$ cat src/rtl/ahb_req_arbiter.sv
// ahb_req_arbiter: round-robin arbiter that sequences one single-beat command at a
// time into the ahb_master, returns completion data/status, and aborts stuck transfers.
module ahb_req_arbiter #(
  parameter int NREQ    = 4,
  parameter int TIMEOUT = 16
) (
  input  logic               hclk,
  input  logic               hresetn,
  input  logic [NREQ-1:0]    req,
  input  logic [NREQ-1:0]    req_wr,
  input  logic [NREQ*32-1:0] req_addr,
  input  logic [NREQ*32-1:0] req_dina,
  input  logic [NREQ*32-1:0] req_dinb,
  input  logic [NREQ*2-1:0]  req_sel,
  output logic [NREQ-1:0]    gnt,
  output logic [NREQ-1:0]    ack,
  output logic [31:0]        rsp_rdata,
  output logic               rsp_err,
  output logic               mst_enable,
  output logic               mst_wr,
  output logic [31:0]        mst_addr,
  output logic [31:0]        mst_dina,
  output logic [31:0]        mst_dinb,
  output logic [1:0]         mst_sel,
  input  logic               hreadyout,
  input  logic               hresp,
  input  logic [31:0]        hrdata
);

  // state  | meaning
  // S_IDLE | no transfer, outputs 0, arbitrate on req
  // S_ADDR | command presented to the master for one cycle
  // S_WAIT | waiting for hreadyout, watchdog running
  // S_RESP | one-cycle ack with rsp_rdata/rsp_err to the winner
  typedef enum logic [1:0] {S_IDLE, S_ADDR, S_WAIT, S_RESP} state_t;

  localparam int PTR_W    = (NREQ > 2) ? $clog2(NREQ) : 1;
  localparam int TMR_W    = (TIMEOUT > 1) ? $clog2(TIMEOUT) : 1;
  localparam int TMR_LOAD = (TIMEOUT > 0) ? TIMEOUT - 1 : 0;
  localparam logic [PTR_W:0] NREQ_EXT = (PTR_W+1)'(NREQ);

  state_t             state_q, state_d;
  logic [PTR_W-1:0]   ptr_q, ptr_d;
  logic [PTR_W-1:0]   win_q, win_d;
  logic [TMR_W-1:0]   timer_q, timer_d;

  logic [NREQ-1:0]    req_rot;
  logic               found;
  logic [PTR_W-1:0]   rot_off;
  logic [PTR_W:0]     win_sum;
  logic [PTR_W-1:0]   win_idx;
  logic [PTR_W:0]     ptr_sum;
  logic [PTR_W-1:0]   ptr_nxt;
  logic               timeout_hit;

  logic               cmd_wr;
  logic [31:0]        cmd_addr;
  logic [31:0]        cmd_dina;
  logic [31:0]        cmd_dinb;
  logic [1:0]         cmd_sel;

  logic [NREQ-1:0]    gnt_d;
  logic [NREQ-1:0]    ack_d;
  logic [31:0]        rsp_rdata_d;
  logic               rsp_err_d;
  logic               mst_enable_d;
  logic               mst_wr_d;
  logic [31:0]        mst_addr_d;
  logic [31:0]        mst_dina_d;
  logic [31:0]        mst_dinb_d;
  logic [1:0]         mst_sel_d;

  // Rotate req so bit 0 is the current priority holder, then take the first set bit.
  always_comb begin
    req_rot = NREQ'({req, req} >> ptr_q);
    found   = 1'b0;
    rot_off = '0;
    for (int k = 0; k < NREQ; k++) begin
      if (!found && req_rot[k]) begin
        found   = 1'b1;
        rot_off = PTR_W'(k);
      end
    end
    win_sum = {1'b0, ptr_q} + {1'b0, rot_off};
    if (win_sum >= NREQ_EXT) begin
      win_sum = win_sum - NREQ_EXT;
    end
    win_idx = win_sum[PTR_W-1:0];
  end

  always_comb begin
    cmd_wr   = 1'b0;
    cmd_addr = '0;
    cmd_dina = '0;
    cmd_dinb = '0;
    cmd_sel  = '0;
    for (int k = 0; k < NREQ; k++) begin
      if (win_idx == PTR_W'(k)) begin
        cmd_wr   = req_wr[k];
        cmd_addr = req_addr[32*k +: 32];
        cmd_dina = req_dina[32*k +: 32];
        cmd_dinb = req_dinb[32*k +: 32];
        cmd_sel  = req_sel[2*k +: 2];
      end
    end
  end

  always_comb begin
    ptr_sum = {1'b0, win_q} + (PTR_W+1)'(1);
    ptr_nxt = (ptr_sum >= NREQ_EXT) ? '0 : ptr_sum[PTR_W-1:0];
  end

  // Down-counter loaded in ADDR; reaching zero in WAIT marks the last allowed cycle.
  assign timeout_hit = (TIMEOUT != 0) && (timer_q == '0);

  always_ff @(posedge hclk) begin
    if (!hresetn) begin
      state_q <= S_IDLE;
    end else begin
      state_q <= state_d;
    end
  end

  always_comb begin
    state_d = state_q;
    case (state_q)
      S_IDLE: if (found) state_d = S_ADDR;
      S_ADDR: state_d = S_WAIT;
      S_WAIT: if (hreadyout || timeout_hit) state_d = S_RESP;
      S_RESP: state_d = S_IDLE;
      default: state_d = S_IDLE;
    endcase
  end

  always_comb begin
    gnt_d        = gnt;
    ack_d        = '0;
    rsp_rdata_d  = '0;
    rsp_err_d    = 1'b0;
    mst_enable_d = mst_enable;
    mst_wr_d     = mst_wr;
    mst_addr_d   = mst_addr;
    mst_dina_d   = mst_dina;
    mst_dinb_d   = mst_dinb;
    mst_sel_d    = mst_sel;
    win_d        = win_q;
    ptr_d        = ptr_q;
    timer_d      = timer_q;
    case (state_q)
      S_IDLE: begin
        gnt_d        = '0;
        mst_enable_d = 1'b0;
        mst_wr_d     = 1'b0;
        mst_addr_d   = '0;
        mst_dina_d   = '0;
        mst_dinb_d   = '0;
        mst_sel_d    = '0;
        if (found) begin
          win_d        = win_idx;
          gnt_d        = NREQ'(1) << win_idx;
          mst_enable_d = 1'b1;
          mst_wr_d     = cmd_wr;
          mst_addr_d   = cmd_addr;
          mst_dina_d   = cmd_dina;
          mst_dinb_d   = cmd_dinb;
          mst_sel_d    = cmd_sel;
        end
      end
      S_ADDR: begin
        timer_d = TMR_W'(TMR_LOAD);
      end
      S_WAIT: begin
        // A completion arriving in the watchdog's last cycle takes precedence.
        if (hreadyout || timeout_hit) begin
          ack_d        = gnt;
          gnt_d        = '0;
          rsp_rdata_d  = (hreadyout && !mst_wr) ? hrdata : '0;
          rsp_err_d    = hreadyout ? hresp : 1'b1;
          mst_enable_d = 1'b0;
          mst_wr_d     = 1'b0;
          mst_addr_d   = '0;
          mst_dina_d   = '0;
          mst_dinb_d   = '0;
          mst_sel_d    = '0;
        end else begin
          timer_d = timer_q - TMR_W'(1);
        end
      end
      S_RESP: begin
        ptr_d = ptr_nxt;
      end
      default: begin
        gnt_d        = '0;
        mst_enable_d = 1'b0;
      end
    endcase
  end

  always_ff @(posedge hclk) begin
    if (!hresetn) begin
      ptr_q      <= '0;
      win_q      <= '0;
      timer_q    <= '0;
      gnt        <= '0;
      ack        <= '0;
      rsp_rdata  <= '0;
      rsp_err    <= 1'b0;
      mst_enable <= 1'b0;
      mst_wr     <= 1'b0;
      mst_addr   <= '0;
      mst_dina   <= '0;
      mst_dinb   <= '0;
      mst_sel    <= '0;
    end else begin
      ptr_q      <= ptr_d;
      win_q      <= win_d;
      timer_q    <= timer_d;
      gnt        <= gnt_d;
      ack        <= ack_d;
      rsp_rdata  <= rsp_rdata_d;
      rsp_err    <= rsp_err_d;
      mst_enable <= mst_enable_d;
      mst_wr     <= mst_wr_d;
      mst_addr   <= mst_addr_d;
      mst_dina   <= mst_dina_d;
      mst_dinb   <= mst_dinb_d;
      mst_sel    <= mst_sel_d;
    end
  end

endmodule

$ cat config.mk
export PLATFORM = ihp-sg13g2
export DESIGN_NAME = ahb_req_arbiter
export DESIGN_NICKNAME = d
export VERILOG_FILES = /design/src/rtl/ahb_req_arbiter.sv
export SDC_FILE = /design/constraint.sdc
export NUM_CORES = 1
export LEC_CHECK = 0
export BUFFER_PORTS_ARGS = -buffer_cell sg13g2_buf_2
export CAP_MARGIN = 30
export CELL_PAD_IN_SITES_DETAIL_PLACEMENT = 1
export CELL_PAD_IN_SITES_GLOBAL_PLACEMENT = 2
export CORE_MARGIN = 24
export CORE_UTILIZATION = 23
export DETAILED_ROUTE_END_ITERATION = 12
export PLACE_DENSITY = 0.75
export SLEW_MARGIN = 20
export SYNTH_ARGS = -nofsm -noshare
export SYNTH_HDL_FRONTEND = slang
export SYNTH_SLANG_ARGS = --single-unit
$ cat constraint.sdc
create_clock -name hclk -period 1.2 [get_ports hclk]
set_input_delay 0.12 -clock hclk [delete_from_list [all_inputs] [get_ports hclk]]
set_output_delay 0.12 -clock hclk [all_outputs]
set_load 0.02 [all_outputs]
**After elaboration in Yosys (flattened, before gate mapping)**

Cells that the tools add are included.

- Add/sub/neg operators: 4
- $lt $le $gt $ge: 2
- Equality and inequality tests: 9
- Shift operators: 2
- Mux-type cells: 53
- Reductions and logical operators: 20

Operator list:

| cell | count |
|---|---|
| $mux 32 | 16 |
| $pmux 32 s2 | 3 |
| $mux 2 | 12 |
| $pmux 4 s2 | 2 |
| $mux 1 | 13 |
| $mux 4 | 3 |
| $eq 2x2->1 const B | 4 |
| $pmux 2 s4 | 1 |
| $reduce_and 2->1 | 4 |
| $shr 8x2->4 | 1 |
| $ge 3x3->1 const B | 2 |
| $ne 2x2->1 const B | 3 |
| $eq 2x1->1 const B | 2 |
| $logic_and 1x1->1 | 4 |
| $logic_not 1->1 | 4 |
| $logic_not 2->1 | 2 |
| $logic_not 4->1 | 1 |
| $pmux 1 s2 | 2 |
| $pmux 2 s2 | 1 |
| $reduce_and 4->1 | 1 |
| $reduce_bool 2->1 | 2 |
| $shl 1x2->4 const A | 1 |
| $sub 4x1->4 const B | 1 |
| $add 2x1->3 const B | 1 |
| other kinds (4) | 4 |

- Register bits after elaboration: 151
- Input bits: 436
- Output and inout port bits: 141
- Logic and storage cells: 104

**Longest topological paths before layout**

Gate-level depths: netlist of the first run.

- Word-level depth: 21
- Mapped depth: 10
- Mapped depth without buffers: 6

**Worst setup path after synthesis of the first run**

No wires, ideal clock.

- Path kind: reg2reg
- Start point: register state_q[1]
- End point: register mst_dinb[0]
- Library setup time: 0.119 ns
- Data arrival time: 1.111 ns
- Required time: 1.081 ns
- Path slack: -0.030 ns
- Stages on the path, launching flop included: 10
- Path buffers: 4
- Clock period less this slack: 1.230 ns
- Cell sequence: dfrbpq_1 buf_8 nor4_2 nand4_1 o21ai_1 buf_8 buf_16 buf_16 a22oi_1 nand3_1

- Word-level cells in the longest chain between the ends: 3
- Elaborated cells on any way between the ends: 6
- Classes of those cells: 2 x eq/ne; 1 x mux; 3 x reduce/logical

Ends and longest elaborated chain:

| item | line | source |
|---|---|---|
| start: declaration | 42 | `state_t state_q, state_d;` |
| start signal: assignment | 120 | `state_q <= state_d;` |
| $eq 2x2->1 / $logic_not 2->1 (equally long branches) | 149 | `case (state_q)` |
| $ne 2x2->1 (no line) / $reduce_bool 2->1 (equally long branches) | - |  |
| $reduce_and 2->1 (no line) | - |  |
| end signal: assignment | 226 | `mst_dinb <= mst_dinb_d;` |
| end: declaration | 23 | `output logic [31:0] mst_dinb,` |

Several ways; a longest one is shown, not always the timed one.
A chain may end at the register's enable or synchronous reset.

**Worst setup path after layout of the first run**

- Start point: register ptr_q[0]
- End point: register mst_dinb[5]

- Word-level cells in the longest chain between the ends: 21
- Elaborated cells on any way between the ends: 28
- Classes of those cells: 2 x add/sub; 1 x order compare; 3 x eq/ne; 1 x shift; 14 x mux; 7 x reduce/logical

Ends and longest elaborated chain:

| item | line | source |
|---|---|---|
| start: declaration | 43 | `logic [PTR_W-1:0] ptr_q, ptr_d;` |
| start signal: assignment | 215 | `ptr_q <= ptr_d;` |
| $shr 8x2->4 | 75 | `req_rot = NREQ'({req, req} >> ptr_q);` |
| $mux 1 | 79 | `if (!found && req_rot[k]) begin` |
| $logic_not 1->1 | 79 |  |
| $logic_and 1x1->1 | 79 |  |
| $mux 1 | 79 |  |
| $logic_not 1->1 | 79 |  |
| $logic_and 1x1->1 | 79 |  |
| $mux 1 | 79 |  |
| [... 2 more ...] | - |  |
| $mux 2 | 79 |  |
| $add 2x2->3 | 84 | `win_sum = {1'b0, ptr_q} + {1'b0, rot_off};` |
| $ge 3x3->1 / $sub 2x1->2 (equally long branches) | 85, 86 |  |
| $mux 2 | 85 | `if (win_sum >= NREQ_EXT) begin` |
| $logic_not 2->1 | 98 | `if (win_idx == PTR_W'(k)) begin` |
| $mux 32 (4 in a row) | 98 |  |
| $mux 32 * | 158 | `if (found) begin` |
| $pmux 32 s2 * | 149 |  |

Every way passes the cells marked *; elsewhere a longest branch is shown, timed or not.

==> metrics.txt, run 1 <==
outcome finished, violations left; violated checks fanout limit, setup timing; Critical Path Slowest Stage Cell dfrbpq_2; Wirelength per Cell 41.53 µm; Core Region 0.05807 mm²; WP depth 11; Synth Cell Area 0.01369 mm²; Worst setup SP type register; final hold slack 0.03621 ns; TritonCTS clock tree done; post-place setup slack -0.4184 ns; CTS H-Tree Depth 5; synth unique cells 31; Hold Path Sink mst_dinb[19]; Hold Crit Class in2reg; chip height 291.9 µm; compound-gate portion of the synthesized area 0.1845; Rel. slew slack 0.8947; main combinational cell family by area after synthesis simple AND/OR/NAND/NOR gates; critical path buffer and inverter count 6; hold depth 4; Critical R2R Launch ptr_q[0]; I/O Pins 577; Yosys warnings 1; LEAKAGE 1792 nW; worst path cell trace buf_2, nand2b_2, buf_2, a22oi_1, o21ai_1, buf_8, buf_16, buf_1, buf_2, a22oi_1, nand3_1; Hold Vio Cnt, Final 0; hold_sp req_dinb[19]; post-synth top area share 0.5408; synthesized flop and latch total 151; Initial Util 0.2357; vias in the first global route 12,105; xor/xnor share of the synthesized area 0.001061; Vias 12,578; first-pass GRT wire length 110,200 µm; R2R Path End mst_dinb[5]; register area share after synthesis 0.5408; die area 0.08523 mm²; dpl cells 1,621; Setup crit end kind register; 1st-pass router iterations 5; placed cell area 0.02128 mm²; top post-synthesis cells by area dfrbpq_1 (54%), a22oi_1 (16%), nand3_1 (7.0%); HPWL after DPL 53,240 µm; synth cell count leaders a22oi_1 (202), dfrbpq_1 (151), nand2_1 (106), nand3_1 (106), and2_1 (42); pin count of the biggest net entering global routing 17; max-fanout violation count 1; fin crit period 1.473 ns; Row Count 63; RSZ-0062 raised after global routing true; most frequent CP cell buf_2; final period utilization 1.227; Worst R2R Path Depth 11; Max FO, Critical Path 7; detailed-route DRC error count 0; Syn Area/Cell 17.57 µm²; utilization after layout 0.5450; Fmax 679.1 MHz; routed wl Metal4 6765 µm; most frequent cell after synthesis a22oi_1; Final Skew 0.008917 ns; routability cong. 0.6336; # port buffers 576; vias per cell 5.842; Max VDD drop 0.01721 V; crit-path max cell delay 0.19 ns; NumNets Final 2,578; worst endpoint data arrival time 1.70 ns; global router's overall resource usage 0.1195; final setup violation count 98; post-route ant nets 0; final worst slack -0.2725 ns; CTS Buffer Depth 3; cells after synthesis 779; Synth area leader dfrbpq_1; post-synthesis simple-gate area fraction 0.1951; power density over cell area 597.3 mW/mm²; drt total wl 89,420 µm; Final Max Tran Viols 0; Num CTS Buffers 49; Root Driver buf_8; CP top delay family buffers and inverters; antenna violations before repair 3; tap cells 0; synthesis-to-finish area growth 131.2%; ys flop type dfrbpq_1; Iteration-0 DRC Markers 1,152; Clk pin slew, worst setup/hold paths 0.03 ns; Post-Layout Cell Count 2,153; finished layout cell area 0.03165 mm²; MaxCap Viol Count 0; Die X 291.9 µm; fraction of layout cells with a size suffix above 1 0.3676; reg-to-reg setup timing slack -0.27 ns; slew of the pin with the lowest slew margin 0.2640 ns; worst skew pair latency 0.38 ns; Clock Sinks 151; mux cell area share after synthesis 0.001326; critical path class reg2reg; GR Overflow Total 0; routed wl Metal3 33,060 µm; Required @ worst endpoint 1.43 ns; wl on Metal2 49,530 µm
-- cell type report --
type                            count  area [µm²]
Fill cell                        3872       26420
Timing Repair Buffer             1233       16240
Sequential cell                   151        7406
Multi-Input combinational cell    549        5291
Clock buffer                       49        1504
Tie cell                          151        1096
Clock inverter                      9       48.99
Inverter                            7       41.73
Antenna cell                        4       21.77
-- state kept, by name, summed over array words and instances (netlist names) --
register    count
rsp_err         1
state_q         2
ptr_q           2
mst_sel         2
mst_wr          1
mst_dinb       32
win_q           2
mst_dina       32
gnt             4
mst_addr       32
mst_enable      1
ack             4
rsp_rdata      32
timer_q         4
-- worst max path at each step --
stage                    start  slack, ns            to
floorplan           state_q[1]      0.002   mst_dinb[0]
global placement        req[0]      -0.24   mst_addr[4]
detailed placement    ptr_q[0]      -0.42  mst_dinb[14]
CTS                   ptr_q[0]      -0.17  mst_dinb[14]
global route          ptr_q[0]      -0.35   mst_dina[8]
finish                ptr_q[0]      -0.27   mst_dinb[5]
-- layer usage --
metal / global-route usage / up-vias / part of all wire
Metal1: - / 5609 / -
Metal2: 0.3209 / 6291 / 0.55
Metal3: 0.1673 / 672 / 0.37
Metal4: 0.006655 / 6 / 0.076
Metal5: 0 / - / 0.00063
-- where the power goes --
part / switching, mW / total (mW) / internal (mW)
combinational: 2.22 / 4.82 / 2.60
clock: 1.99 / 5.97 / 3.98
sequential: 0.300 / 8.12 / 7.82
-- through the flow --
stage	total power [mW]	TNS, ns
detailed placement	11.40	-28.68
CTS	18.30	-13.20
global placement	11.32	-18.36
global route	19.59	-27.03
floorplan	9.489	0
finish	18.90	-16.87
-- cell families (layout without fill, tap and decap cells) --
family,after synthesis,in the layout
AND/OR/NAND/NOR,311,311
AO/OA/AOI/OAI,236,236
flip-flops,151,151
buffers and inverters,78,1298
other,1,155
XOR/XNOR,1,1
multiplexers,1,1
-- worst reg2reg max path, stage delays in order (launching register included) --
cell and delay [ns]:
dfrbpq_2 0.19, buf_2 0.08, nand2b_2 0.14, buf_2 0.10
a22oi_1 0.08, o21ai_1 0.12, buf_8 0.14, buf_16 0.10
buf_1 0.07, buf_2 0.08, a22oi_1 0.11, nand3_1 0.12
-- repair_timing --
item | in CTS | in global routing
setup buffers | 23 | 37
hold buffers | 341 | 84
hold endpoints to repair | 132 | 81
pin swaps | 142 | 116
resized for setup | 86 | 85
setup endpoints to repair | 129 | 134
-- placed cells by master, fill, tap and decap left out, drive strengths merged, types with 16 or more instances in the layout --
cell type / instances
dlygate4sd3: 425
and2: 42
dfrbpq: 151
nand3: 106
a21oi: 16
nand2: 106
a22oi: 202
tiehi: 151
inv: 16
buf: 857
nor2: 22
(Power assumes the default switching activity.)
==> run 2: changes to the inputs <==
--- a/config.mk
+++ b/config.mk
@@ -5,6 +5,7 @@
 export SDC_FILE = /design/constraint.sdc
 export NUM_CORES = 1
 export LEC_CHECK = 0
+export ABC_AREA = 1
 export BUFFER_PORTS_ARGS = -buffer_cell sg13g2_buf_2
 export CAP_MARGIN = 30
 export CELL_PAD_IN_SITES_DETAIL_PLACEMENT = 1
==> run 2 against run 1 <==
Net effect:
- the flow still finishes with violations (fanout limit, setup timing)
- sequential share of layout area grew 1.6 points
- clock skew shrank 0.0034 ns
- global-route usage shrank 2.5 points
- fmax shrank 16%
- first-iteration DRC count shrank 55%
- sequential power grew 16%
- final cell count grew 3.9%
- critical endpoint is now mst_addr[23]
- combinational power grew to 2.8 times the previous value
- synthesized area grew 17%
- register-to-register slack lost 0.29 ns
- synthesized cell count grew 50%
==> metrics.txt, run 2 <==
outcome finished, violations left; violated checks fanout limit, setup timing; Post-Layout Cell Count 2,236 (+3.9%); HPWL after DPL 57,960 µm (+8.9%); CTS H-Tree Depth 5 (unchanged); Rel. slew slack 0.9219 (+0.02718); RSZ-0062 raised after global routing true; post-synth top area share 0.4632 (-0.07758); Critical R2R Launch ptr_q[0]; I/O Pins 577 (unchanged); Design Power 28.83 mW (+52%); Core Region 0.06873 mm² (+18%); final worst slack -0.5597 ns (-0.2871 ns); Yosys warnings 1 (unchanged); tap cells 0 (unchanged); Final Skew 0.005505 ns (-0.003412 ns); commonest non-fill, non-tap cell in the layout buf_2; R2R Path End mst_addr[23]; utilization after layout 0.4313 (-0.1137); Clk pin slew, worst setup/hold paths 0.03 ns (about the same); Initial Util 0.2324 (-0.003304); vias per cell 5.172 (-11%); most frequent cells in the layout buf_2 (614), nand2_1 (294), nand3_1 (208), tiehi (151), dfrbpq_1 (149); CTS Buffer Depth 3 (unchanged); finished layout cell area 0.02965 mm² (-6.3%); LEAKAGE 2504 nW (+40%); 1st-pass router iterations 4 (-1); Max FO, Critical Path 8 (+1); Row Count 69 (+9.5%); wl on Metal2 38,860 µm (-22%); post-place setup slack -0.8245 ns (-0.4060 ns); power density over cell area 972.3 mW/mm² (+63%); post-route ant nets 0 (unchanged); NumNets Final 2,665 (+3.4%); DR top layer Metal4; fraction of layout cells with a size suffix above 1 0.4101 (+0.04249); dpl cells 2,001 (+23%); Fmax 568.3 MHz (-16%); Clock Sinks 151 (unchanged); Vias 11,564 (-8.1%); hold depth 5 (+1); Setup crit end kind register; Root Driver buf_8; ys flop type dfrbpq_1; register area share after synthesis 0.4632 (-0.07758); routed wl Metal3 32,810 µm (-0.76%); most frequent cell after synthesis nand2_1; vias in the first global route 12,563 (+3.8%); synth cell count leaders nand2_1 (392), nand3_1 (208), dfrbpq_1 (151); worst endpoint data arrival time 2.02 ns (+0.32 ns); Critical Path Slowest Stage Cell dfrbpq_2; # port buffers 576 (unchanged); first-pass GRT wire length 102,300 µm (-7.2%); TritonCTS clock tree done; Hold Path Sink mst_dinb[27]; detailed-route DRC error count 0 (unchanged); Synth Cell Area 0.01597 mm² (+17%); Worst R2R Path Depth 20 (+9); crit-path max cell delay 0.20 ns (about the same); most frequent CP cell nand2_2; synth unique cells 27 (-13%); Hold Vio Cnt, Final 0 (unchanged); placed cell area 0.02376 mm² (+12%); Required @ worst endpoint 1.46 ns (+0.03 ns); Worst setup SP type register; n_diodes 0 (-4); worst skew pair latency 0.38 ns (about the same); GR Overflow Total 0 (unchanged); Synth area leader dfrbpq_1; final period utilization 1.466 (+0.2393); Hold Crit Class in2reg; Max VDD drop 0.02327 V (+35%); hold_sp req_dinb[91]; top post-synthesis cells by area dfrbpq_1 (46%), nand2_1 (18%), nand3_1 (12%); drt total wl 73,250 µm (-18%); Syn Area/Cell 13.63 µm² (-22%); fin crit period 1.760 ns (+0.2871 ns); max-fanout violation count 1 (unchanged); Wirelength per Cell 32.76 µm (-21%); critical path class reg2reg; chip height 311.5 µm (+6.7%); synthesized flop and latch total 151 (unchanged); Num CTS Buffers 49 (unchanged); reg-to-reg setup timing slack -0.56 ns (-0.29 ns); Iteration-0 DRC Markers 524 (-55%); slew of the pin with the lowest slew margin 0.1958 ns (-0.06815 ns); synthesis-to-finish area growth 85.61%; routed wl Metal4 1575 µm (-77%); final setup violation count 107 (+9.2%); Final Max Tran Viols 0 (unchanged); antenna violations before repair 0 (-3); global router's overall resource usage 0.09495 (-0.02453); cells after synthesis 1,172 (+50%); routability cong. 0.6281 (-0.87%); pin count of the biggest net entering global routing 17 (unchanged); worst path cell trace buf_8, inv_8, nand2_2, nand2_2, nand2_2, nand2_2, nor2_2, nand2_2, nand2_2, nand2_2, nand2_2, nand2_2, and2_2, buf_16, buf_16, buf_16, nand2_2, nand3_1, nand2_1, nand2_1; Die X 311.5 µm (+6.7%); MaxCap Viol Count 0 (unchanged); die area 0.09704 mm² (+14%)
==> run 2: cell count changes after synthesis, sizes merged, moves of 4 or more <==
cell and change:
nor2b +33, and2 -41, nand2 +311, a21oi +15, a22oi -120, nor4 -5, inv +49, o21ai -5
or2 -4, nand3 +102, nand2b -9, nor3 +34, buf +24, nor2 +15
==> run 2: cells by family (layout without fill, tap and decap cells) <==
family	after synthesis	after routing	synth area share
XOR/XNOR	1	1	0.0009090
AO/OA/AOI/OAI	124	124	0.08036
buffers and inverters	151	1065	0.07772
flip-flops	151	151	0.4632
other	1	151	0.0004545
AND/OR/NAND/NOR	744	744	0.3773
==> run 2: worst max-delay path, delay by kind of cell (launching register included) <==
family | cells | cell delay [ns]
simple gates | 15 | 1.08
buf+inv | 5 | 0.36
flops | 1 | 0.20
==> run 2: worst max path at each step <==
stage | startpoint | end | slack (ns) | cells after the start
after CTS | ptr_q[0] | mst_addr[23] | -0.51 | 19
after floorplan | ptr_q[0] | mst_addr[17] | -0.23 | 20
final | ptr_q[0] | mst_addr[23] | -0.56 | 20
after global placement | ptr_q[1] | mst_addr[0] | -0.50 | 16
after global routing | ptr_q[0] | mst_dina[13] | -0.70 | 19
after detailed placement | ptr_q[0] | mst_dinb[27] | -0.82 | 19
==> run 2: stage by stage <==
| step | TNS, ns | hold WS, ns |
|---|---|---|
| 3_3_place_gp | -45.47 | 0.2733 |
| 3_5_place_dp | -58.33 | 0.2758 |
| 4_1_cts | -47.90 | 0.00001807 |
| 5_1_grt | -68.09 | 0.0001911 |
| 2_1_floorplan | -20.46 | 0.1989 |
| 6_report | -52.31 | 0.03019 |
==> run 2: layout make-up <==
type	count	area [µm²]
clock buffer	49	1504
clock inverter	9	48.99
fill	4951	39090
inverter	56	335.7
multi-input combinational	869	7782
sequential	151	7401
tie	151	1096
timing repair buffer	951	11480
==> run 2: routing by layer <==
metal | GRT usage | vias up
Metal1 | - | 5983
Metal2 | 0.2315 | 5392
Metal3 | 0.1542 | 189
Metal4 | 0.001788 | 0
Metal5 | 0 | -
==> run 2: report_power, final <==
part | switching [mW] | internal (mW) | total [mW]
combinational | 6.76 | 6.79 | 13.5
sequential | 0.529 | 8.89 | 9.41
clock | 1.88 | 3.98 | 5.86
==> run 2: what timing repair did <==
action | CTS | global route
endpoints found under the setup margin | 106 | 107
gates resized for setup | 178 | 73
hold buffers | 142 | 1
hold endpoints to repair | 86 | 1
setup buffers | 24 | 18
pin swaps | 69 | 52
